This run uses the IHP SG13G2 PDK with a modified .lib file. The gates' delay, capacitance and power values were changed, so the results differ from those of the original IHP SG13G2. The other PDK files (.lef, .gds, wire RC) are unchanged.

File: src/rtl/uart_tx_fifo.sv
// Byte FIFO feeding the UART transmitter; a push lands on the head one cycle later, with no write-through.
// Backpressure: a write into a full FIFO is dropped unless a pop happens in the same cycle; a drop gives a one-cycle overflow_o pulse.
module uart_tx_fifo #(
  parameter int DATA_WIDTH = 8,
  parameter int DEPTH_LOG2 = 4
) (
  input  logic                  clk,
  input  logic                  rst,
  input  logic [DATA_WIDTH-1:0] wr_data_i,
  input  logic                  wr_en_i,
  input  logic                  flush_i,
  output logic                  full_o,
  output logic                  empty_o,
  output logic [DEPTH_LOG2:0]   count_o,
  output logic                  overflow_o,
  output logic [DATA_WIDTH-1:0] tx_data_o,
  output logic                  tx_en_o,
  input  logic                  tx_rdy_i
);

  localparam int DEPTH = 1 << DEPTH_LOG2;
  localparam logic [DEPTH_LOG2:0]   CNT_FULL = (DEPTH_LOG2+1)'(DEPTH);
  localparam logic [DEPTH_LOG2:0]   CNT_ONE  = (DEPTH_LOG2+1)'(1);
  localparam logic [DEPTH_LOG2-1:0] PTR_ONE  = DEPTH_LOG2'(1);

  logic [DATA_WIDTH-1:0] mem [DEPTH];
  logic [DEPTH_LOG2-1:0] wr_ptr;
  logic [DEPTH_LOG2-1:0] rd_ptr;
  logic [DEPTH_LOG2:0]   count;
  logic                  overflow_q;
  logic                  pop;
  logic                  push;
  logic                  drop;

  assign full_o     = (count == CNT_FULL);
  assign empty_o    = (count == '0);
  assign count_o    = count;
  assign overflow_o = overflow_q;
  assign tx_en_o    = ~empty_o;
  assign tx_data_o  = mem[rd_ptr];

  // A pop frees a slot in the same cycle, so a write against a full FIFO still lands.
  assign pop  = tx_en_o & tx_rdy_i;
  assign push = wr_en_i & (~full_o | pop);
  assign drop = wr_en_i & full_o & ~pop;

  always_ff @(posedge clk) begin
    if (push && !flush_i) begin
      mem[wr_ptr] <= wr_data_i;
    end
  end

  always_ff @(posedge clk or posedge rst) begin
    if (rst) begin
      wr_ptr     <= '0;
      rd_ptr     <= '0;
      count      <= '0;
      overflow_q <= 1'b0;
    end else if (flush_i) begin
      wr_ptr     <= '0;
      rd_ptr     <= '0;
      count      <= '0;
      overflow_q <= 1'b0;
    end else begin
      if (push) wr_ptr <= wr_ptr + PTR_ONE;
      if (pop)  rd_ptr <= rd_ptr + PTR_ONE;
      if (push && !pop) begin
        count <= count + CNT_ONE;
      end else if (pop && !push) begin
        count <= count - CNT_ONE;
      end
      overflow_q <= drop;
    end
  end

endmodule

File: config.mk
export PLATFORM = ihp-sg13g2
export DESIGN_NAME = uart_tx_fifo
export DESIGN_NICKNAME = d
export VERILOG_FILES = /design/src/rtl/uart_tx_fifo.sv
export SDC_FILE = /design/constraint.sdc
export NUM_CORES = 1
export LEC_CHECK = 0
export BUFFER_PORTS_ARGS = -buffer_cell sg13g2_buf_4
export CORE_ASPECT_RATIO = 0.5
export CORE_MARGIN = 24
export CORE_UTILIZATION = 30
export DETAILED_ROUTE_END_ITERATION = 8
export HOLD_SLACK_MARGIN = 0.02
export LIB_FILES = /design/modified/sg13g2_stdcell_typ_1p20V_25C.lib
export PLACE_DENSITY = 0.57
export SETUP_SLACK_MARGIN = 0.1
export SKIP_LAST_GASP = 1
export SYNTH_ARGS = -nofsm -noshare
export SYNTH_HDL_FRONTEND = slang
export SYNTH_SLANG_ARGS = --single-unit
File: constraint.sdc
create_clock -name clk -period 1.85 [get_ports clk]
set_input_delay 0.0925 -clock clk [delete_from_list [all_inputs] [get_ports clk]]
set_output_delay 0.0925 -clock clk [all_outputs]
set_load 0.01 [all_outputs]
File: ihp-sg13g2_excerpts/config.mk
# Excerpt of ihp-sg13g2/config.mk
# The design's config.mk overrides what is set with ?=.
export DONT_USE_CELLS += \
sg13g2_lgcp_1 \
sg13g2_sighold \
sg13g2_slgcp_1 \
sg13g2_dfrbp_2
export CORE_MARGIN ?= 17.5
export PLACE_DENSITY ?= 0.65
export MIN_ROUTING_LAYER    ?= Metal2
export MAX_ROUTING_LAYER    ?= Metal5
File: ihp-sg13g2_excerpts/tech.lef
# Excerpt of ihp-sg13g2/lef/sg13g2_tech.lef
LAYER Metal2
  TYPE ROUTING ;
  DIRECTION VERTICAL ;
  PITCH 0.48 ;
  WIDTH 0.20 ;
END Metal2
LAYER Metal3
  TYPE ROUTING ;
  DIRECTION HORIZONTAL ;
  PITCH 0.42 ;
  WIDTH 0.20 ;
END Metal3
LAYER Metal4
  TYPE ROUTING ;
  DIRECTION VERTICAL ;
  PITCH 0.48 ;
  WIDTH 0.20 ;
END Metal4
LAYER Metal5
  TYPE ROUTING ;
  DIRECTION HORIZONTAL ;
  PITCH 0.42 ;
  WIDTH 0.20 ;
END Metal5
# Excerpt of ihp-sg13g2/lef/sg13g2_stdcell.lef
SITE CoreSite
  CLASS CORE ;
  SIZE 0.48 BY 3.78 ;
END CoreSite
File: ihp-sg13g2_excerpts/setRC.tcl
# Excerpt of ihp-sg13g2/setRC.tcl
# kohm/um and pF/um, for estimates until the routed wires are extracted.
set_layer_rc -layer Metal2 -resistance 2.53519E-03 -capacitance 1.69121E-04
set_layer_rc -layer Metal3 -resistance 1.54329E-03 -capacitance 1.82832E-04
set_layer_rc -layer Metal4 -resistance 6.31424E-04 -capacitance 1.66454E-04
set_layer_rc -layer Metal5 -resistance 6.84051E-04 -capacitance 8.57431E-05
set_wire_rc -signal -resistance 2.07259E-03 -capacitance 1.73072E-04
set_wire_rc -clock -resistance 2.48603E-03 -capacitance 1.44812E-04
File: ihp-sg13g2_excerpts/modified/cells.lib
/* Modified .lib (not the original IHP SG13G2 values) */
/* An excerpt, not the whole library; the values are the modified ones that the flow read. Cells:
   for some kinds of gate, the type with the most total area after synthesis of run 1. Some cells of
   the worst setup path after layout of run 1 are included. Delay tables are given for some arcs of
   that path, cut to the rows and columns near its slews and loads. Of an arc's conditions, only
   those that set its delay on the path are kept. The other tables are samples, cut to their first
   index points. Other cells, attributes and tables are omitted. */
/* /design/modified/sg13g2_stdcell_typ_1p20V_25C.lib (modified) */
library (sg13g2_stdcell_typ_1p20V_25C) {
  delay_model : table_lookup;
  capacitive_load_unit (1,pf);
  leakage_power_unit : "1pW";
  time_unit : "1ns";
  voltage_unit : "1V";
  input_threshold_pct_fall : 50;
  input_threshold_pct_rise : 50;
  nom_voltage : 1.2;
  output_threshold_pct_fall : 50;
  output_threshold_pct_rise : 50;
  slew_lower_threshold_pct_fall : 20;
  slew_lower_threshold_pct_rise : 20;
  slew_upper_threshold_pct_fall : 80;
  slew_upper_threshold_pct_rise : 80;
  power_lut_template (POWER_7x7ds1) {
    variable_1 : input_transition_time;
    variable_2 : total_output_net_capacitance;
  }
  lu_table_template (TIMING_DELAY_7x7ds1) {
    variable_1 : input_net_transition;
    variable_2 : total_output_net_capacitance;
  }
  power_lut_template (passive_POWER_7x1ds1) {
    variable_1 : input_transition_time;
  }
  cell (sg13g2_a221oi_1) {
    area : 14.5152;
    pin (Y) {
      direction : "output";
      function : "!((A1*A2)+(B1*B2)+C1)";
      timing () {
        related_pin : "A2";
        timing_sense : negative_unate;
        timing_type : combinational;
        when : "(A1 * B1 * !B2 * !C1)";
        cell_rise (TIMING_DELAY_7x7ds1) {
          index_1 ("0.0186, 0.0966");
          index_2 ("0.001, 0.0234, 0.039");
          values ( \
            "0.126924, 0.340559, 0.487395", \
            "0.15931, 0.374289, 0.521347" \
          );
        }
      }
    }
    pin (A1) {
      direction : "input";
      capacitance : 0.00272923;
    }
    pin (A2) {
      direction : "input";
      capacitance : 0.00276227;
    }
    pin (B1) {
      direction : "input";
      capacitance : 0.00269057;
    }
    pin (B2) {
      direction : "input";
      capacitance : 0.00277894;
    }
    pin (C1) {
      direction : "input";
      capacitance : 0.00262743;
    }
  }
  cell (sg13g2_a22oi_1) {
    area : 10.8486;
    cell_leakage_power : 131.922;
    pin (Y) {
      direction : "output";
      function : "!((A1*A2)+(B1*B2))";
    }
    pin (A1) {
      direction : "input";
      capacitance : 0.00285532;
    }
    pin (A2) {
      direction : "input";
      capacitance : 0.00284803;
    }
    pin (B1) {
      direction : "input";
      capacitance : 0.00279484;
    }
    pin (B2) {
      direction : "input";
      capacitance : 0.00277416;
    }
  }
  cell (sg13g2_and2_1) {
    area : 9.072;
    cell_leakage_power : 149.995;
    pin (X) {
      direction : "output";
      function : "(A*B)";
      timing () {
        related_pin : "A";
        timing_sense : positive_unate;
        timing_type : combinational;
        cell_rise (TIMING_DELAY_7x7ds1) {
          index_1 ("0.0186, 0.0966, 0.174");
          index_2 ("0.001, 0.0234, 0.039");
          values ( \
            "0.0669605, 0.136433, 0.180573", \
            "0.0994721, 0.169927, 0.213991", \
            "0.120807, 0.192097, 0.236388" \
          );
        }
      }
    }
    pin (A) {
      direction : "input";
      capacitance : 0.00340703;
    }
    pin (B) {
      direction : "input";
      capacitance : 0.0033984;
    }
  }
  cell (sg13g2_buf_4) {
    area : 14.5152;
    pin (X) {
      direction : "output";
      function : "A";
      timing () {
        related_pin : "A";
        timing_sense : positive_unate;
        timing_type : combinational;
        cell_rise (TIMING_DELAY_7x7ds1) {
          index_1 ("0.0186, 0.0966");
          index_2 ("0.001, 0.0936");
          values ( \
            "0.0928301, 0.191878", \
            "0.147456, 0.248054" \
          );
        }
      }
    }
    pin (A) {
      direction : "input";
      capacitance : 0.00388726;
    }
  }
  cell (sg13g2_buf_8) {
    area : 23.5872;
    cell_leakage_power : 1149.87;
    pin (X) {
      direction : "output";
      function : "A";
      internal_power () {
        related_pin : "A";
        rise_power (POWER_7x7ds1) {
          index_1 ("0.0186, 0.0966, 0.174");
          index_2 ("0.001, 0.1872");
          values ( \
            "0.0531446, 0.0592227", \
            "0.0520978, 0.0563036", \
            "0.052752, 0.0554233" \
          );
        }
      }
    }
    pin (A) {
      direction : "input";
      capacitance : 0.00899407;
    }
  }
  cell (sg13g2_dfrbpq_1) {
    area : 48.9888;
    cell_leakage_power : 597.304;
    pin (Q) {
      direction : "output";
      function : "IQ";
    }
    pin (CLK) {
      direction : "input";
      capacitance : 0.00357289;
      internal_power () {
        rise_power (passive_POWER_7x1ds1) {
          index_1 ("0.0186, 0.0966");
          values ( \
            "0.0135876, 0.0131124" \
          );
        }
      }
    }
    pin (D) {
      direction : "input";
      capacitance : 0.00183131;
    }
    pin (RESET_B) {
      direction : "input";
      capacitance : 0.00656179;
    }
    ff (IQ,IQN) {
      clear : "RESET_B'";
      clocked_on : "CLK";
      next_state : "D";
    }
  }
  cell (sg13g2_dfrbpq_2) {
    area : 50.8032;
    pin (Q) {
      direction : "output";
      function : "IQ";
      timing () {
        related_pin : "CLK";
        timing_sense : non_unate;
        timing_type : rising_edge;
        cell_fall (TIMING_DELAY_7x7ds1) {
          index_1 ("0.0186, 0.0966");
          index_2 ("0.0468, 0.078");
          values ( \
            "0.295628, 0.340854", \
            "0.344009, 0.389285" \
          );
        }
      }
    }
    pin (CLK) {
      direction : "input";
      capacitance : 0.00358499;
    }
    pin (D) {
      direction : "input";
      capacitance : 0.00183603;
    }
    pin (RESET_B) {
      direction : "input";
      capacitance : 0.00661863;
    }
    ff (IQ,IQN) {
      clear : "RESET_B'";
      clocked_on : "CLK";
      next_state : "D";
    }
  }
  cell (sg13g2_inv_1) {
    area : 5.4432;
    cell_leakage_power : 102.695;
    pin (Y) {
      direction : "output";
      function : "!(A)";
      timing () {
        related_pin : "A";
        timing_sense : negative_unate;
        timing_type : combinational;
        cell_fall (TIMING_DELAY_7x7ds1) {
          index_1 ("0.0186, 0.0966");
          index_2 ("0.001, 0.0234, 0.039");
          values ( \
            "0.0216733, 0.0786415, 0.116203", \
            "0.0432558, 0.128457, 0.169475" \
          );
        }
      }
    }
    pin (A) {
      direction : "input";
      capacitance : 0.00318287;
    }
  }
  cell (sg13g2_mux2_1) {
    area : 18.144;
    cell_leakage_power : 423.703;
    pin (X) {
      direction : "output";
      function : "(!S*A0)+(S*A1)";
      internal_power () {
        related_pin : "S";
        rise_power (POWER_7x7ds1) {
          index_1 ("0.0186, 0.0966");
          index_2 ("0.001, 0.0234, 0.039");
          values ( \
            "0.0103475, 0.0107814, 0.0108128", \
            "0.0102434, 0.0106553, 0.0107218" \
          );
        }
      }
    }
    pin (A0) {
      direction : "input";
      capacitance : 0.00350349;
    }
    pin (A1) {
      direction : "input";
      capacitance : 0.00363461;
    }
    pin (S) {
      direction : "input";
      capacitance : 0.00636339;
    }
  }
  cell (sg13g2_mux4_1) {
    area : 38.1024;
    pin (X) {
      direction : "output";
      function : "(A0*(!S0*!S1))+(A1*(S0*!S1))+(A2*(!S0*S1))+(A3*(S0*S1))";
      timing () {
        related_pin : "S0";
        timing_sense : negative_unate;
        timing_type : combinational;
        when : "(A2 * !A3 * S1)";
        cell_rise (TIMING_DELAY_7x7ds1) {
          index_1 ("0.0966, 0.174");
          index_2 ("0.001, 0.0234");
          values ( \
            "0.298312, 0.411641", \
            "0.333532, 0.446282" \
          );
        }
      }
    }
    pin (A0) {
      direction : "input";
      capacitance : 0.00350582;
    }
    pin (A1) {
      direction : "input";
      capacitance : 0.00347727;
    }
    pin (A2) {
      direction : "input";
      capacitance : 0.00350412;
    }
    pin (A3) {
      direction : "input";
      capacitance : 0.00358194;
    }
    pin (S0) {
      direction : "input";
      capacitance : 0.0103935;
    }
    pin (S1) {
      direction : "input";
      capacitance : 0.00632274;
    }
  }
  cell (sg13g2_nand2_1) {
    area : 7.2576;
    cell_leakage_power : 95.0574;
    pin (Y) {
      direction : "output";
      function : "!(A*B)";
      timing () {
        related_pin : "A";
        timing_sense : negative_unate;
        timing_type : combinational;
        cell_rise (TIMING_DELAY_7x7ds1) {
          index_1 ("0.0186, 0.0966");
          index_2 ("0.001, 0.0234");
          values ( \
            "0.0245354, 0.0938091", \
            "0.047202, 0.139874" \
          );
        }
      }
    }
    pin (A) {
      direction : "input";
      capacitance : 0.00279935;
    }
    pin (B) {
      direction : "input";
      capacitance : 0.00288878;
    }
  }
  cell (sg13g2_nor2_1) {
    area : 7.2576;
    cell_leakage_power : 111.947;
    pin (Y) {
      direction : "output";
      function : "!(A+B)";
      timing () {
        related_pin : "A";
        timing_sense : negative_unate;
        timing_type : combinational;
        cell_rise (TIMING_DELAY_7x7ds1) {
          index_1 ("0.0186, 0.0966");
          index_2 ("0.001, 0.0234");
          values ( \
            "0.0633413, 0.261105", \
            "0.099072, 0.3081" \
          );
        }
      }
    }
    pin (A) {
      direction : "input";
      capacitance : 0.00407451;
    }
    pin (B) {
      direction : "input";
      capacitance : 0.00391154;
    }
  }
  cell (sg13g2_o21ai_1) {
    area : 9.072;
    cell_leakage_power : 149.435;
    pin (Y) {
      direction : "output";
      function : "!((A1+A2)*B1)";
      timing () {
        related_pin : "A1";
        timing_sense : negative_unate;
        timing_type : combinational;
        cell_rise (TIMING_DELAY_7x7ds1) {
          index_1 ("0.0186, 0.0966, 0.174");
          index_2 ("0.001, 0.0234, 0.039");
          values ( \
            "0.110957, 0.371221, 0.549433", \
            "0.158278, 0.425013, 0.603696", \
            "0.189047, 0.47105, 0.650386" \
          );
        }
      }
    }
    pin (A1) {
      direction : "input";
      capacitance : 0.00370871;
    }
    pin (A2) {
      direction : "input";
      capacitance : 0.00367466;
    }
    pin (B1) {
      direction : "input";
      capacitance : 0.00353059;
    }
  }
  cell (sg13g2_or3_1) {
    area : 12.7008;
    cell_leakage_power : 218.242;
    pin (X) {
      direction : "output";
      function : "(A+B+C)";
      timing () {
        related_pin : "A";
        timing_sense : positive_unate;
        timing_type : combinational;
        cell_rise (TIMING_DELAY_7x7ds1) {
          index_1 ("0.0186, 0.0966");
          index_2 ("0.001, 0.0234");
          values ( \
            "0.0593919, 0.121621", \
            "0.0970066, 0.159599" \
          );
        }
      }
    }
    pin (A) {
      direction : "input";
      capacitance : 0.00267206;
    }
    pin (B) {
      direction : "input";
      capacitance : 0.00260346;
    }
    pin (C) {
      direction : "input";
      capacitance : 0.00247517;
    }
  }
  cell (sg13g2_tiehi) {
    area : 7.2576;
    cell_leakage_power : 67.3567;
    pin (L_HI) {
      direction : "output";
      function : "1";
    }
  }
  cell (sg13g2_xnor2_1) {
    area : 14.5152;
    cell_leakage_power : 204.505;
    pin (Y) {
      direction : "output";
      function : "!(A^B)";
      timing () {
        related_pin : "A";
        timing_sense : non_unate;
        timing_type : combinational;
        cell_rise (TIMING_DELAY_7x7ds1) {
          index_1 ("0.0186, 0.0966");
          index_2 ("0.001, 0.0234, 0.039");
          values ( \
            "0.0598357, 0.205057, 0.303982", \
            "0.0901316, 0.240441, 0.339767" \
          );
        }
      }
    }
    pin (A) {
      direction : "input";
      capacitance : 0.00652128;
    }
    pin (B) {
      direction : "input";
      capacitance : 0.00590244;
    }
  }
}
The following results are with the modified .lib, not the original.
; ---- Word level (Yosys, flattened, before mapping)
; Memories as Yosys holds them, arrays and structs flattened.
; Cells that the tools add are included.
; W data, S select, Z words.
[word_totals]
reg_bits = 14
latch_bits = 0
mem_bits_rw = 128
mem_bits_ro = 0
inputBits = 13
out_inout_bits = 17
elab_cells = 38
mem_count = 1
[mem_list]
columns = memory, words, width, rd, rd_ports_with_merged_regs, wr, line_no
row1 = mem, 16, 8, 1, 0, 1, 26  ; logic [DATA_WIDTH-1:0] mem [DEPTH];
[op_classes]
n_addsub = 4
multipliers = 0
div_mod_pow = 0
order_cmp = 0
n_eq_ne = 1
shifts = 0
muxes = 10
n_bitwise = 8
n_reduce_logical = 10
[op_table]
columns = op, count
row1 = $mux W4, 4
row2 = $mux W5, 3
row3 = $add A4 B1 Y4 const B, 2
row4 = $add A5 B1 Y5 const B, 1
row5 = $eq A5 B5 Y1 const B, 1
row6 = $logic_not A5 Y1, 1
row7 = $sub A5 B1 Y5 const B, 1
row8 = $and A1 B1 Y1, 4
row9 = $reduce_bool A2 Y1, 2
row10 = $logic_and A1 B1 Y1, 3
row11 = $logic_not A1 Y1, 3
row12 = $mux W1, 3
row13 = $not A1 Y1, 3
row14 = $reduce_bool A3 Y1, 1
row15 = $or A1 B1 Y1, 1

; ---- Logic depth before layout (Yosys ltp)
; Gate-level depths: netlist of run 1.
[depth]
depth_word = 10
depth_mapped = 7
depth_no_buf = 4

; ---- Least setup slack after synthesis of run 1
; OpenSTA, ideal clock, no wires.
[synth_path]
path_type = reg2reg
startpoint = register count[1] (netlist: count_o[1])
endpoint = register count[0] (netlist: count_o[0])
setup_ns = 0.164
t_arrival_ns = 1.516
t_required_ns = 1.686
setup_slack_ns = 0.170
path_stages_with_launch = 6
n_path_buf = 1
period_less_slack_ns = 1.680
path_cell_list = dfrbpq_1 -> buf_8 -> nor4_2 -> nand2_1 -> a221oi_1 -> mux2_1
[synth_between]
elab_chain_cells = 8
word_cells_on_any_way = 14
cone_classes = 1 x eq/ne / 2 x mux / 5 x bitwise / 6 x reduce/logical
[synth_rtl]
columns = element, line_no
row1 = from (decl), 29  ; logic [DEPTH_LOG2:0] count;
row2 = from (signal assigned), 68  ; count <= count + CNT_ONE;
row3 = from (signal assigned), 70  ; count <= count - CNT_ONE;
row4 = $logic_not A5 Y1 (*), 36  ; assign empty_o = (count == '0);
row5 = $not A1 Y1 (*), 39  ; assign tx_en_o = ~empty_o;
row6 = net tx_en_o, 17  ; output logic tx_en_o,
row7 = $and A1 B1 Y1 (*), 43  ; assign pop = tx_en_o & tx_rdy_i;
row8 = $or A1 B1 Y1, 44  ; assign push = wr_en_i & (~full_o | pop);
row9 = $and A1 B1 Y1, 44
row10 = $logic_and A1 B1 Y1 / $logic_not A1 Y1 (equally long branches), "67, 69"
row11 = $mux W5 / $logic_and A1 B1 Y1 (equally long branches), "67, 69"
row12 = $mux W5 / $reduce_bool A3 Y1 (equally long branches), -
; The timed path passes the listed nets; every way through them passes the cells marked *.
; A chain may end at the register's enable or synchronous reset.

; ---- Worst setup path in the final report of run 1
[layout_path]
startpoint = register rd_ptr[1]
endpoint = output tx_data_o[0]
[layout_between]
elab_chain_cells = 1
[layout_rtl]
columns = element, line_no
row1 = from (decl), 28  ; logic [DEPTH_LOG2-1:0] rd_ptr;
row2 = from (signal assigned), 66  ; if (pop) rd_ptr <= rd_ptr + PTR_ONE;
row3 = $mem_v2 Z16 W8, -
row4 = to (decl), 16  ; output logic [DATA_WIDTH-1:0] tx_data_o,
; Every way passes these cells.

; ---- Cells and area after synthesis of run 1, for the excerpt's cell types
[synth_cell_usage]
columns = lib_cell, count, total_area_um2
row1 = dfrbpq_1, 142, 6956.4
row2 = mux2_1, 137, 2485.7
row3 = mux4_1, 28, 1066.9
row4 = buf_8, 18, 424.6
row5 = nand2_1, 27, 196.0
row6 = a22oi_1, 13, 141.0
row7 = nor2_1, 19, 137.9
row8 = xnor2_1, 5, 72.6
row9 = o21ai_1, 7, 63.5
row10 = inv_1, 11, 59.9
row11 = a221oi_1, 3, 43.5
row12 = or3_1, 3, 38.1
row13 = and2_1, 4, 36.3
row14 = buf_4, 1, 14.5
row15 = tiehi, 1, 7.3
row16 = other types (16), 93, 836.4
row17 = all cells, 512, 12580.6

; ---- Slew, load and delay along the final worst setup path of run 1
; Loads are pin plus wire capacitance. Wire resistance can move a delay away from a plain table lookup.
[layout_launch]
path_type = reg2out
launch_clock_arrival_ns = 0.3959
[layout_path_arcs]
columns = lib_cell, pins, edges, input_wire_delay_ns, input_slew_ns, fanout, load_cap_pF, arc_delay_ns, out_arrival_ns
row1 = dfrbpq_2, CLK to Q, rise to fall, 0.0000, 0.0299, 6, 0.0640, 0.3264, 0.7223
row2 = mux4_1, S0 to X, fall to rise, 0.0024, 0.1376, 1, 0.0040, 0.3321, 1.0568
row3 = inv_1, A to Y, rise to fall, 0.0000, 0.0579, 1, 0.0055, 0.0468, 1.1037
row4 = a221oi_1, A2 to Y, fall to rise, 0.0001, 0.0323, 1, 0.0192, 0.3067, 1.4104
row5 = a21o_1, A2 to X, rise to rise, 0.0005, 0.3167, 1, 0.0070, 0.2091, 1.6200
row6 = buf_4, A to X, rise to rise, 0.0001, 0.0504, 1, 0.0128, 0.1277, 1.7478
[layout_capture]
t_arrival_ns = 1.7480
t_required_ns = 1.7575
setup_slack_ns = 0.0095

The following results are with the modified .lib, not the original.
==> flow_summary.json, run 1 <==
{
  "status": "complete, but fails checks",
  "failed_checks": "max-fanout violations",
  "crit_type": "flip-flop to output pin",
  "setup_violations": 0,
  "insertion_delay_ns": 0.40,
  "fin_nets": 759,
  "cp_top_family": "compound AO/OA/AOI/OAI gates",
  "cts_tree": "done",
  "port_buffers": 29,
  "io_pins": 30,
  "grt_start_max_net_pins": 17,
  "skew_ns": 0.00492,
  "yosys.area_share.simple_pct": 6.48,
  "drt_wl_total_um": 22500,
  "seq_area_frac_synth_pct": 55.3,
  "p_clk_share_pct": 47.7,
  "place_ws_ns": 0.0559,
  "powerDensity_mw_per_mm2": 911,
  "synth_comb_area_leader": "multiplexers",
  "period_share_pct": 99.5,
  "antenna_found_initial": 0,
  "die_height_um": 193,
  "first_pass_iters": 4,
  "fp.coreArea_mm2": 0.0405,
  "yosys_warnings": 1,
  "p_seq_share_pct": 37.8,
  "cp-start-kind": "flip-flop",
  "yosys.area.top_type_share_pct": 55.3,
  "switching_share_pct": 15.4,
  "crit_chain": "mux4_1 > inv_1 > a221oi_1 > a21o_1 > buf_4",
  "final_cells": 758,
  "crit_slowest_cell": "dfrbpq_2",
  "synthCells": 512,
  "synthMuxAreaShare_pct": 28.2,
  "crit_path_max_incr_delay_ns": 0.33,
  "layout-drive-gt1-share_pct": 19.7,
  "dieArea_mm2": 0.0651,
  "worst_ep_required_time_ns": 1.76,
  "crit_buf_inv": 2,
  "detail-route-antenna-nets": 0,
  "worst_slew_pin_slew_ns": 0.413,
  "area.growth.synth_to_final_pct": 34.9,
  "die_w_um": 338,
  "worst_setup_path_end_kind": "output pin",
  "synth.distinct_cells": 31,
  "diodes": 0,
  "overflow": 0,
  "p_comb_share_pct": 14.5,
  "tapCellCount": 0,
  "viasPerCell": 5.65,
  "cts_buffers": 49,
  "dr.first_iter.drc_count": 189,
  "max-slew-margin-rel_pct": 83.5,
  "final_util_pct": 41.9,
  "p_leak_nw": 1970,
  "grt_use_total_pct": 4.72,
  "initial_utilization_pct": 31.1,
  "period_minus_slack_ns": 1.84,
  "nFillCells": 2327,
  "cts.sinks": 142,
  "fin_ws_ns": 0.00949,
  "synth_compound_area_share_pct": 3.18,
  "drc": 0,
  "final_area_mm2": 0.0170,
  "crit_fanout": 6,
  "grt_pass1_vias": 4750,
  "p_int_mw": 13.1,
  "cts-root-buf": "buf_16",
  "num_vias": 4281,
  "rows": 37,
  "r2r_setup_slack_ns": 0.22,
  "power.switching_mw": 2.38,
  "placed_cell_area_mm2": 0.0138,
  "synth.top_cells.by_area": "dfrbpq_1 (55%), mux2_1 (20%), mux4_1 (8.5%)",
  "fmax_mhz": 543,
  "clk_pin_slew_worst_paths_ns": 0.03,
  "hold_viol_final": 0,
  "setup_tns_ns": 0,
  "yosys.area_share.xor_xnor_pct": 0.577,
  "grt_first_pass_wirelength_um": 34700,
  "h-tree-depth": 5,
  "ys_ff_latch": 142,
  "hold_path.class": "input port to flip-flop",
  "finalWeightedCongestion": 0.443,
  "yosysTopAreaCell": "dfrbpq_1",
  "synthesis.area_mm2": 0.0126,
  "peakVddDrop_uv": 13000,
  "avgSynthCellArea_um2": 24.6,
  "maxCapViolCount": 0,
  "drv_fanout": 1,
  "dp_cells": 673,
  "wl_per_cell_um": 29.7,
  "dp_hpwl_um": 16200,
  "rsz0062_at_grt": "true",
  "synth_flop_cell": "dfrbpq_1",
  "cp_data_arrival_time_ns": 1.75,
  "slew_viol_final": 0,
  "clockBufferDepth": 3
}
path summary, 6_finish.rpt:
| kind | startpoint | end | cells after the start |
|---|---|---|---|
| max | rd_ptr[1] | tx_data_o[0] | 5 |
| min | flush_i | count_o[0] | 3 |
| max reg2reg | count_o[3] | mem[12][3] | 6 |
| min reg2reg | mem[14][0] | mem[14][0] | 1 |
| max in group asynchronous | rst | wr_ptr[1] | 3 |
| min in group asynchronous | rst | count_o[2] | 2 |
layout make-up:
type / instances / area [um2] / area share (%)
Clock buffer: 63 / 2430 / 14.3
Multi-Input combinational cell: 302 / 4910 / 29.0
Sequential cell: 142 / 6960 / 41.0
Inverter: 11 / 59.9 / 0.353
Timing Repair Buffer: 112 / 1680 / 9.89
Tie cell: 128 / 929 / 5.47
power groups by stage:
| stage | registers [mW] | clock network (mW) | logic, mW |
|---|---|---|---|
| detailed placement | 5.89 | 0 | 1.92 |
| global placement | 5.88 | 0 | 1.91 |
| finish | 5.84 | 7.38 | 2.24 |
| floorplan | 5.82 | 0 | 1.38 |
| CTS | 5.85 | 7.42 | 2.19 |
| global route | 5.87 | 7.58 | 2.37 |
worst register-to-register path: stages (launching register included):
cell      delay (ns)
dfrbpq_1        0.24
nor4_2          0.26
buf_2           0.20
a21oi_1         0.17
nand2_1         0.08
buf_4           0.23
mux2_1          0.29
flip-flops by register name (all words and copies together) (netlist names):
| name | count |
|---|---|
| wr_ptr | 4 |
| mem | 128 |
| count_o | 5 |
| rd_ptr | 4 |
| overflow_o | 1 |
stage by stage:
| stage | hold WS, ns | power [mW] |
|---|---|---|
| final | 0.0868 | 15.5 |
| after detailed placement | 0.333 | 7.81 |
| after CTS | 0.0529 | 15.5 |
| after global placement | 0.327 | 7.79 |
| after global routing | 0.0813 | 15.8 |
| after floorplan | 0.308 | 7.21 |
cells by family (layout without fill, tap and decap cells):
logic type,count (synthesis),in the layout
AO/OA/AOI/OAI,39,39
other,1,128
buffers and inverters,67,186
XOR/XNOR,5,5
multiplexers,165,165
flip-flops,142,142
AND/OR/NAND/NOR,93,93
what timing repair did:
item                                    in CTS  in global routing
resized for setup                           39                 13
hold endpoints to repair                    11                  0
pin swaps                                   10                  6
setup buffers                                7                  8
hold buffers                                 7                  0
endpoints found under the setup margin      34                 66
per-layer routing:
metal / up-vias / part of all wire (%) / routed length [um] / track usage [%]
Metal1: 2329 / - / - / -
Metal2: 1925 / 54 / 12200 / 11.4
Metal3: 24 / 46 / 10300 / 7.83
Metal4: 3 / 0.20 / 45 / 0
Metal5: - / 0.040 / 9 / 0
synthesized netlist by cell type (all sizes together) (4+ instances only):
| master | number |
|---|---|
| nor4 | 4 |
| buf | 56 |
| o21ai | 7 |
| a22oi | 13 |
| xnor2 | 5 |
| a21oi | 14 |
| inv | 11 |
| nand2b | 6 |
| nor2b | 8 |
| mux2 | 137 |
| nor3 | 11 |
| nor2 | 19 |
| dfrbpq | 142 |
| and2 | 4 |
| mux4 | 28 |
| nand2 | 27 |
cell usage in the layout, fill, tap and decap left out, types with 3 or more instances in the layout:
cell	netlist	routed
nand2_1	27	18
a221oi_1	3	3
nor2b_1	8	6
inv_1	11	11
tiehi	1	128
and2_1	4	4
nor2_2	0	3
nand2b_1	6	6
buf_2	5	4
a21oi_1	14	14
nand3_1	3	3
nor2_1	19	16
mux2_1	137	137
nand2_2	0	9
nor4_2	1	3
a22oi_1	13	13
buf_8	18	21
nor3_1	11	11
buf_1	32	39
or3_1	3	3
dfrbpq_2	0	3
buf_4	1	50
o21ai_1	7	7
dfrbpq_1	142	139
dlygate4sd3_1	0	7
xnor2_1	5	5
buf_16	0	54
mux4_1	28	28
Power figures use the tool's default switching activity.
==> run 2: changes to the inputs <==
--- a/config.mk
+++ b/config.mk
@@ -5,14 +5,14 @@
 export SDC_FILE = /design/constraint.sdc
 export NUM_CORES = 1
 export LEC_CHECK = 0
-export BUFFER_PORTS_ARGS = -buffer_cell sg13g2_buf_4
 export CORE_ASPECT_RATIO = 0.5
 export CORE_MARGIN = 24
 export CORE_UTILIZATION = 30
 export DETAILED_ROUTE_END_ITERATION = 8
+export DONT_BUFFER_PORTS = 1
 export HOLD_SLACK_MARGIN = 0.02
 export LIB_FILES = /design/modified/sg13g2_stdcell_typ_1p20V_25C.lib
-export PLACE_DENSITY = 0.57
+export PLACE_DENSITY = 0.56
 export SETUP_SLACK_MARGIN = 0.1
 export SKIP_LAST_GASP = 1
 export SYNTH_ARGS = -nofsm -noshare
The following results are with the modified .lib, not the original.
==> run 2 against run 1 <==
  * Die area did not move
  * Register-to-register slack got worse by 0.04 ns
  * Sequential power barely moved
  * Critical path depth rose by 2
  * Combinational power fell by 14%
  * Final cell count fell by 4.5%
  * The flow still finishes with violations (max-fanout violations)
  * Clock power barely moved
  * Design area fell by 3.7%
  * Routed wire length rose by 3.2%
==> flow_summary.json, run 2 (synthesis gave the netlist of run 1 again) <==
{
  "status": "complete, but fails checks",
  "failed_checks": "max-fanout violations",
  "crit_slowest_cell": "dfrbpq_1",
  "layout-drive-gt1-share_pct": 17.4,
  "worst_setup_path_end_kind": "flip-flop",
  "cts_tree": "done",
  "holdCritStartpoint": "wr_en_i",
  "timing.rr.start": "count_o[1]",
  "drv_fanout": 7,
  "p_seq_share_pct": 38.6,
  "regMostFlops": "mem",
  "final_util_pct": 40.3,
  "period_share_pct": 90.5,
  "fin_ws_ns": 0.176,
  "hold_viol_final": 0,
  "wl_per_cell_um": 32.1,
  "reg2reg_to": "mem[0][3]",
  "regArea_mm2": 0.00696,
  "setup_violations": 0,
  "max-slew-margin-rel_pct": 77.5,
  "tapCellCount": 0,
  "port_buffers": 0,
  "grt_use_total_pct": 4.77,
  "initial_utilization_pct": 31.1,
  "crit_fanout": 7,
  "clockBufferDepth": 3,
  "multiInputGateArea_mm2": 0.00492,
  "worst_slew_pin_slew_ns": 0.565,
  "p_clk_share_pct": 48.7,
  "powerDensity_mw_per_mm2": 926,
  "rsz0062_at_grt": "true",
  "maxCapViolCount": 0,
  "worstHoldEndpoint": "count_o[1]",
  "power.switching_mw": 2.34,
  "clk_pin_slew_worst_paths_ns": 0.03,
  "switching_share_pct": 15.5,
  "peakVddDrop_uv": 25100,
  "period_minus_slack_ns": 1.67,
  "whs_path_depth": 4,
  "setup_tns_ns": 0,
  "h-tree-depth": 5,
  "cts_buffers": 49,
  "whs_ns": 0.0617,
  "crit_type": "flip-flop to flip-flop",
  "largest_reg_flops": 128,
  "layout_common_cells": "dfrbpq_1 (140), mux2_1 (137), tiehi (128), buf_16 (50), mux4_1 (28)",
  "detail-route-antenna-nets": 0,
  "place_ws_ns": -0.00404,
  "area.growth.synth_to_final_pct": 29.8,
  "p_leak_nw": 1990,
  "cts.sinks": 142,
  "cts-root-buf": "buf_16",
  "rows": 37,
  "first_pass_iters": 4,
  "crit_buf_inv": 3,
  "grt_pass1_vias": 4725,
  "layout_commonest_cell": "dfrbpq_1",
  "p_comb_share_pct": 12.8,
  "r2r_setup_slack_ns": 0.18,
  "num_vias": 4229,
  "fin_nets": 725,
  "drt_wl_total_um": 23200,
  "grt_first_pass_wirelength_um": 34700,
  "cp_data_arrival_time_ns": 1.90,
  "r2r_cells": 7,
  "nFillCells": 2366,
  "cp_top_family": "buffers and inverters",
  "diodes": 0,
  "overflow": 0,
  "antenna_found_initial": 0,
  "io_pins": 30,
  "dieArea_mm2": 0.0651,
  "hold_path.class": "input port to flip-flop",
  "finalWeightedCongestion": 0.439,
  "path_common_cell": "buf_2",
  "drc": 0,
  "grt_start_max_net_pins": 17,
  "p_int_mw": 12.8,
  "die_height_um": 193,
  "cp-start-kind": "flip-flop",
  "viasPerCell": 5.84,
  "fp.coreArea_mm2": 0.0405,
  "dr.first_iter.drc_count": 137,
  "worst_ep_required_time_ns": 2.08,
  "skew_ns": 0.00603,
  "final_cells": 724,
  "crit_chain": "nor4_2 > buf_2 > buf_2 > a21oi_1 > nand2_1 > buf_8 > mux2_1",
  "dp_cells": 635,
  "dp_hpwl_um": 16000,
  "fmax_mhz": 597,
  "crit_path_max_incr_delay_ns": 0.24,
  "die_w_um": 338,
  "slew_viol_final": 0,
  "insertion_delay_ns": 0.40
}
## run 2: final cells by class
| cell class | instances | area share, % |
|---|---|---|
| Sequential cell | 142 | 42.6 |
| Multi-Input combinational cell | 302 | 30.1 |
| Clock buffer | 63 | 14.9 |
| Timing Repair Buffer | 78 | 6.39 |
| Tie cell | 128 | 5.69 |
| Inverter | 11 | 0.367 |
## run 2: per-layer routing
layer | GRT usage (%) | up-vias | part of all wire (%) | wire (um)
Metal3 | 7.93 | 32 | 46 | 10600
Metal4 | 0 | 0 | 0.87 | 201
Metal2 | 11.5 | 1928 | 54 | 12400
Metal5 | 0 | - | 0 | 0
Metal1 | - | 2269 | - | -
## run 2: what timing repair did
item / CTS / global route
setup buffers: 4 / 3
endpoints found under the setup margin: 34 / 127
endpoints found under the hold margin: 146 / 96
gates resized for setup: 24 / 28
hold buffers: 7 / 6
pin swaps: 2 / 6
## run 2: worst reg2reg max path, stage delays in order, from the launching register on
cell and delay [ns]:
dfrbpq_1 0.24, nor4_2 0.21, buf_2 0.19, buf_2 0.13
a21oi_1 0.14, nand2_1 0.17, buf_8 0.18, mux2_1 0.24
## run 2: power by group through the flow
stage / registers (mW) / clock network, mW / logic, mW
after floorplan: 5.82 / 0 / 1.38
after global placement: 5.88 / 0 / 1.63
after detailed placement: 5.88 / 0 / 1.64
after CTS: 5.84 / 7.41 / 1.80
after global routing: 5.86 / 7.57 / 2.06
final: 5.83 / 7.37 / 1.93
## run 2: worst max-delay path by stage
stage | from | to | depth (start not counted)
after floorplan | count_o[1] | count_o[0] | 5
after detailed placement | wr_ptr[1] | mem[3][5] | 4
final | count_o[1] | mem[0][3] | 7
after global routing | wr_ptr[1] | mem[11][6] | 5
after CTS | wr_ptr[1] | mem[3][4] | 4
after global placement | wr_ptr[1] | mem[2][3] | 4
## run 2: per-stage QoR
step	instance area (um2)	power [mW]
final	16300	15.1
after global routing	16300	15.5
after CTS	16000	15.0
after detailed placement	13300	7.53
after global placement	13300	7.51
after floorplan	13500	7.21
==> run 3: changes to the inputs <==
==> constraint.sdc (replaced) <==
create_clock -name clk -period 2 [get_ports clk]
set_input_delay 0.1 -clock clk [delete_from_list [all_inputs] [get_ports clk]]
set_output_delay 0.1 -clock clk [all_outputs]
set_load 0.01 [all_outputs]
The following results are with the modified .lib, not the original.
==> run 3 against run 2 <==
  * The flow still finishes with violations (max-fanout violations)
  * Utilization is 0.38 points lower
  * Combinational power shrank 17%
  * Clock skew up 0.0024 ns
  * Via count rose by 0.54%
  * Die area did not move
  * Count of clock-buffer cells in the layout stayed put
  * Critical path depth is 2 lower
  * Sequential power is 7.4% lower
  * Clock power is 7.3% lower
  * Final cell count increased by 0.28%
  * Total power down 8.5%
  * Sequential cell count unchanged
  * Highest routed layer unchanged
==> flow_summary.json, run 3 (synthesis gave the netlist of run 1 again) <==
{
  "cts.sinks": 142,
  "grt.busiest_layer": "Metal2",
  "regMostFlops": "mem",
  "r2r_cells": 5,
  "clockBufferDepth": 3,
  "dp_cells": 630,
  "period_minus_slack_ns": 1.81,
  "worst_slew_pin_slew_ns": 0.540,
  "cts_buffers": 49,
  "crit_fanout": 8,
  "layout_common_cells": "dfrbpq_1 (141), mux2_1 (137), tiehi (128), buf_16 (50), buf_1 (43)",
  "finalWeightedCongestion": 0.448,
  "grtUsagemetal3_pct": 8.14,
  "worst_setup_path_end_kind": "output pin",
  "use_metal4_pct": 0,
  "detail-route-antenna-nets": 0,
  "num_vias": 4252,
  "fp.coreArea_mm2": 0.0405,
  "p_leak_nw": 2000,
  "wl_per_cell_um": 32.3,
  "fin_nets": 727,
  "largest_reg_flops": 128,
  "insertion_delay_ns": 0.40,
  "grt_first_pass_wirelength_um": 34900,
  "grt_use_total_pct": 4.80,
  "h-tree-depth": 5,
  "cp-start-kind": "flip-flop",
  "clk_pin_slew_worst_paths_ns": 0.03,
  "setup_tns_ns": 0,
  "place_ws_ns": 0.151,
  "cts_tree": "done",
  "die_w_um": 338,
  "crit_cells": 5,
  "antenna_found_initial": 0,
  "first_pass_iters": 4,
  "final_cells": 726,
  "peakVddDrop_uv": 6890,
  "drv_fanout": 1,
  "skew_ns": 0.00846,
  "port_buffers": 0,
  "crit_chain": "buf_2 > mux4_1 > nor2_1 > nor4_2 > a21o_1",
  "crit_path_max_incr_delay_ns": 0.39,
  "whs_path_depth": 4,
  "io_pins": 30,
  "initial_utilization_pct": 31.1,
  "dp_hpwl_um": 15900,
  "crit_slowest_cell": "mux4_1",
  "rsz0062_at_grt": "true",
  "crit_buf_inv": 1,
  "slew_viol_final": 0,
  "rows": 37,
  "max-slew-margin-rel_pct": 78.5,
  "worst_ep_required_time_ns": 1.90,
  "die_height_um": 193,
  "layout-drive-gt1-share_pct": 13.4,
  "diodes": 0,
  "powerDensity_mw_per_mm2": 855,
  "maxCapViolCount": 0,
  "hold_path.class": "input port to flip-flop",
  "cts-root-buf": "buf_16",
  "cp_data_arrival_time_ns": 1.71,
  "drc": 0,
  "status": "complete, but fails checks",
  "failed_checks": "max-fanout violations",
  "overflow": 0,
  "crit_type": "flip-flop to output pin",
  "area.growth.synth_to_final_pct": 28.6,
  "grtUsagemetal2_pct": 11.4,
  "cp_top_family": "multiplexers",
  "drt_wl_total_um": 23500,
  "setup_violations": 0,
  "fmax_mhz": 553,
  "grt_start_max_net_pins": 17,
  "fin_ws_ns": 0.192,
  "dieArea_mm2": 0.0651,
  "period_share_pct": 90.4,
  "grt_pass1_vias": 4670,
  "hold_viol_final": 0,
  "dr.first_iter.drc_count": 179,
  "tapCellCount": 0,
  "viasPerCell": 5.86,
  "layout_commonest_cell": "dfrbpq_1"
}
run 3: path summary, 6_finish.rpt:
| check | from | end | slack (ns) |
|---|---|---|---|
| setup / recovery | rd_ptr[0] | tx_data_o[0] | 0.19 |
| hold / removal | wr_en_i | count_o[1] | 0.07 |
| setup reg to reg | count_o[0] | mem[1][3] | 0.21 |
| hold reg to reg | mem[0][1] | mem[0][1] | 0.44 |
| max in group asynchronous | rst | wr_ptr[2] | 1.57 |
| min in group asynchronous | rst | rd_ptr[2] | 0.10 |
run 3: layout make-up:
type	count	area, um2
flip-flops and latches	142	6960
fillers	2353	24300
clock buffers	63	2430
inverters	11	59.9
repair buffers	80	922
multi-input cells	302	4880
tie cells	128	929
run 3: repair_timing:
action / CTS / global route
resized for setup: 14 / 10
endpoints found under the hold margin: 142 / 0
setup buffers: 0 / 1
setup endpoints to repair: 7 / 64
hold buffers: 13 / 0
pin swaps: 0 / 1
run 3: worst min-delay path, cell delays in order:
cell and delay (ns):
nor2_1 0.05, nand3_1 0.07, and3_1 0.13, nor3_1 0.07
run 3: metrics by stage:
step                util [%]  area, um2  power [mW]  hold WS [ns]
floorplan                  -      13500        6.67         0.316
global placement        32.7      13300        6.88         0.187
detailed placement      32.7      13300        6.90         0.187
CTS                     39.4      16000        13.8        0.0356
global route            40.0      16200        14.2        0.0594
finish                  40.0      16200        13.8        0.0701
run 3: where the power goes:
part           internal [mW]  switching (mW)  total, mW
Sequential              5.25           0.144       5.40
Combinational          0.982           0.627       1.61
Clock                   5.46            1.37       6.83
run 3: layer usage:
layer	routed length (um)	vias to the layer above
Metal5	0	-
Metal4	237	0
Metal3	10800	42
Metal2	12400	1942
Metal1	-	2268
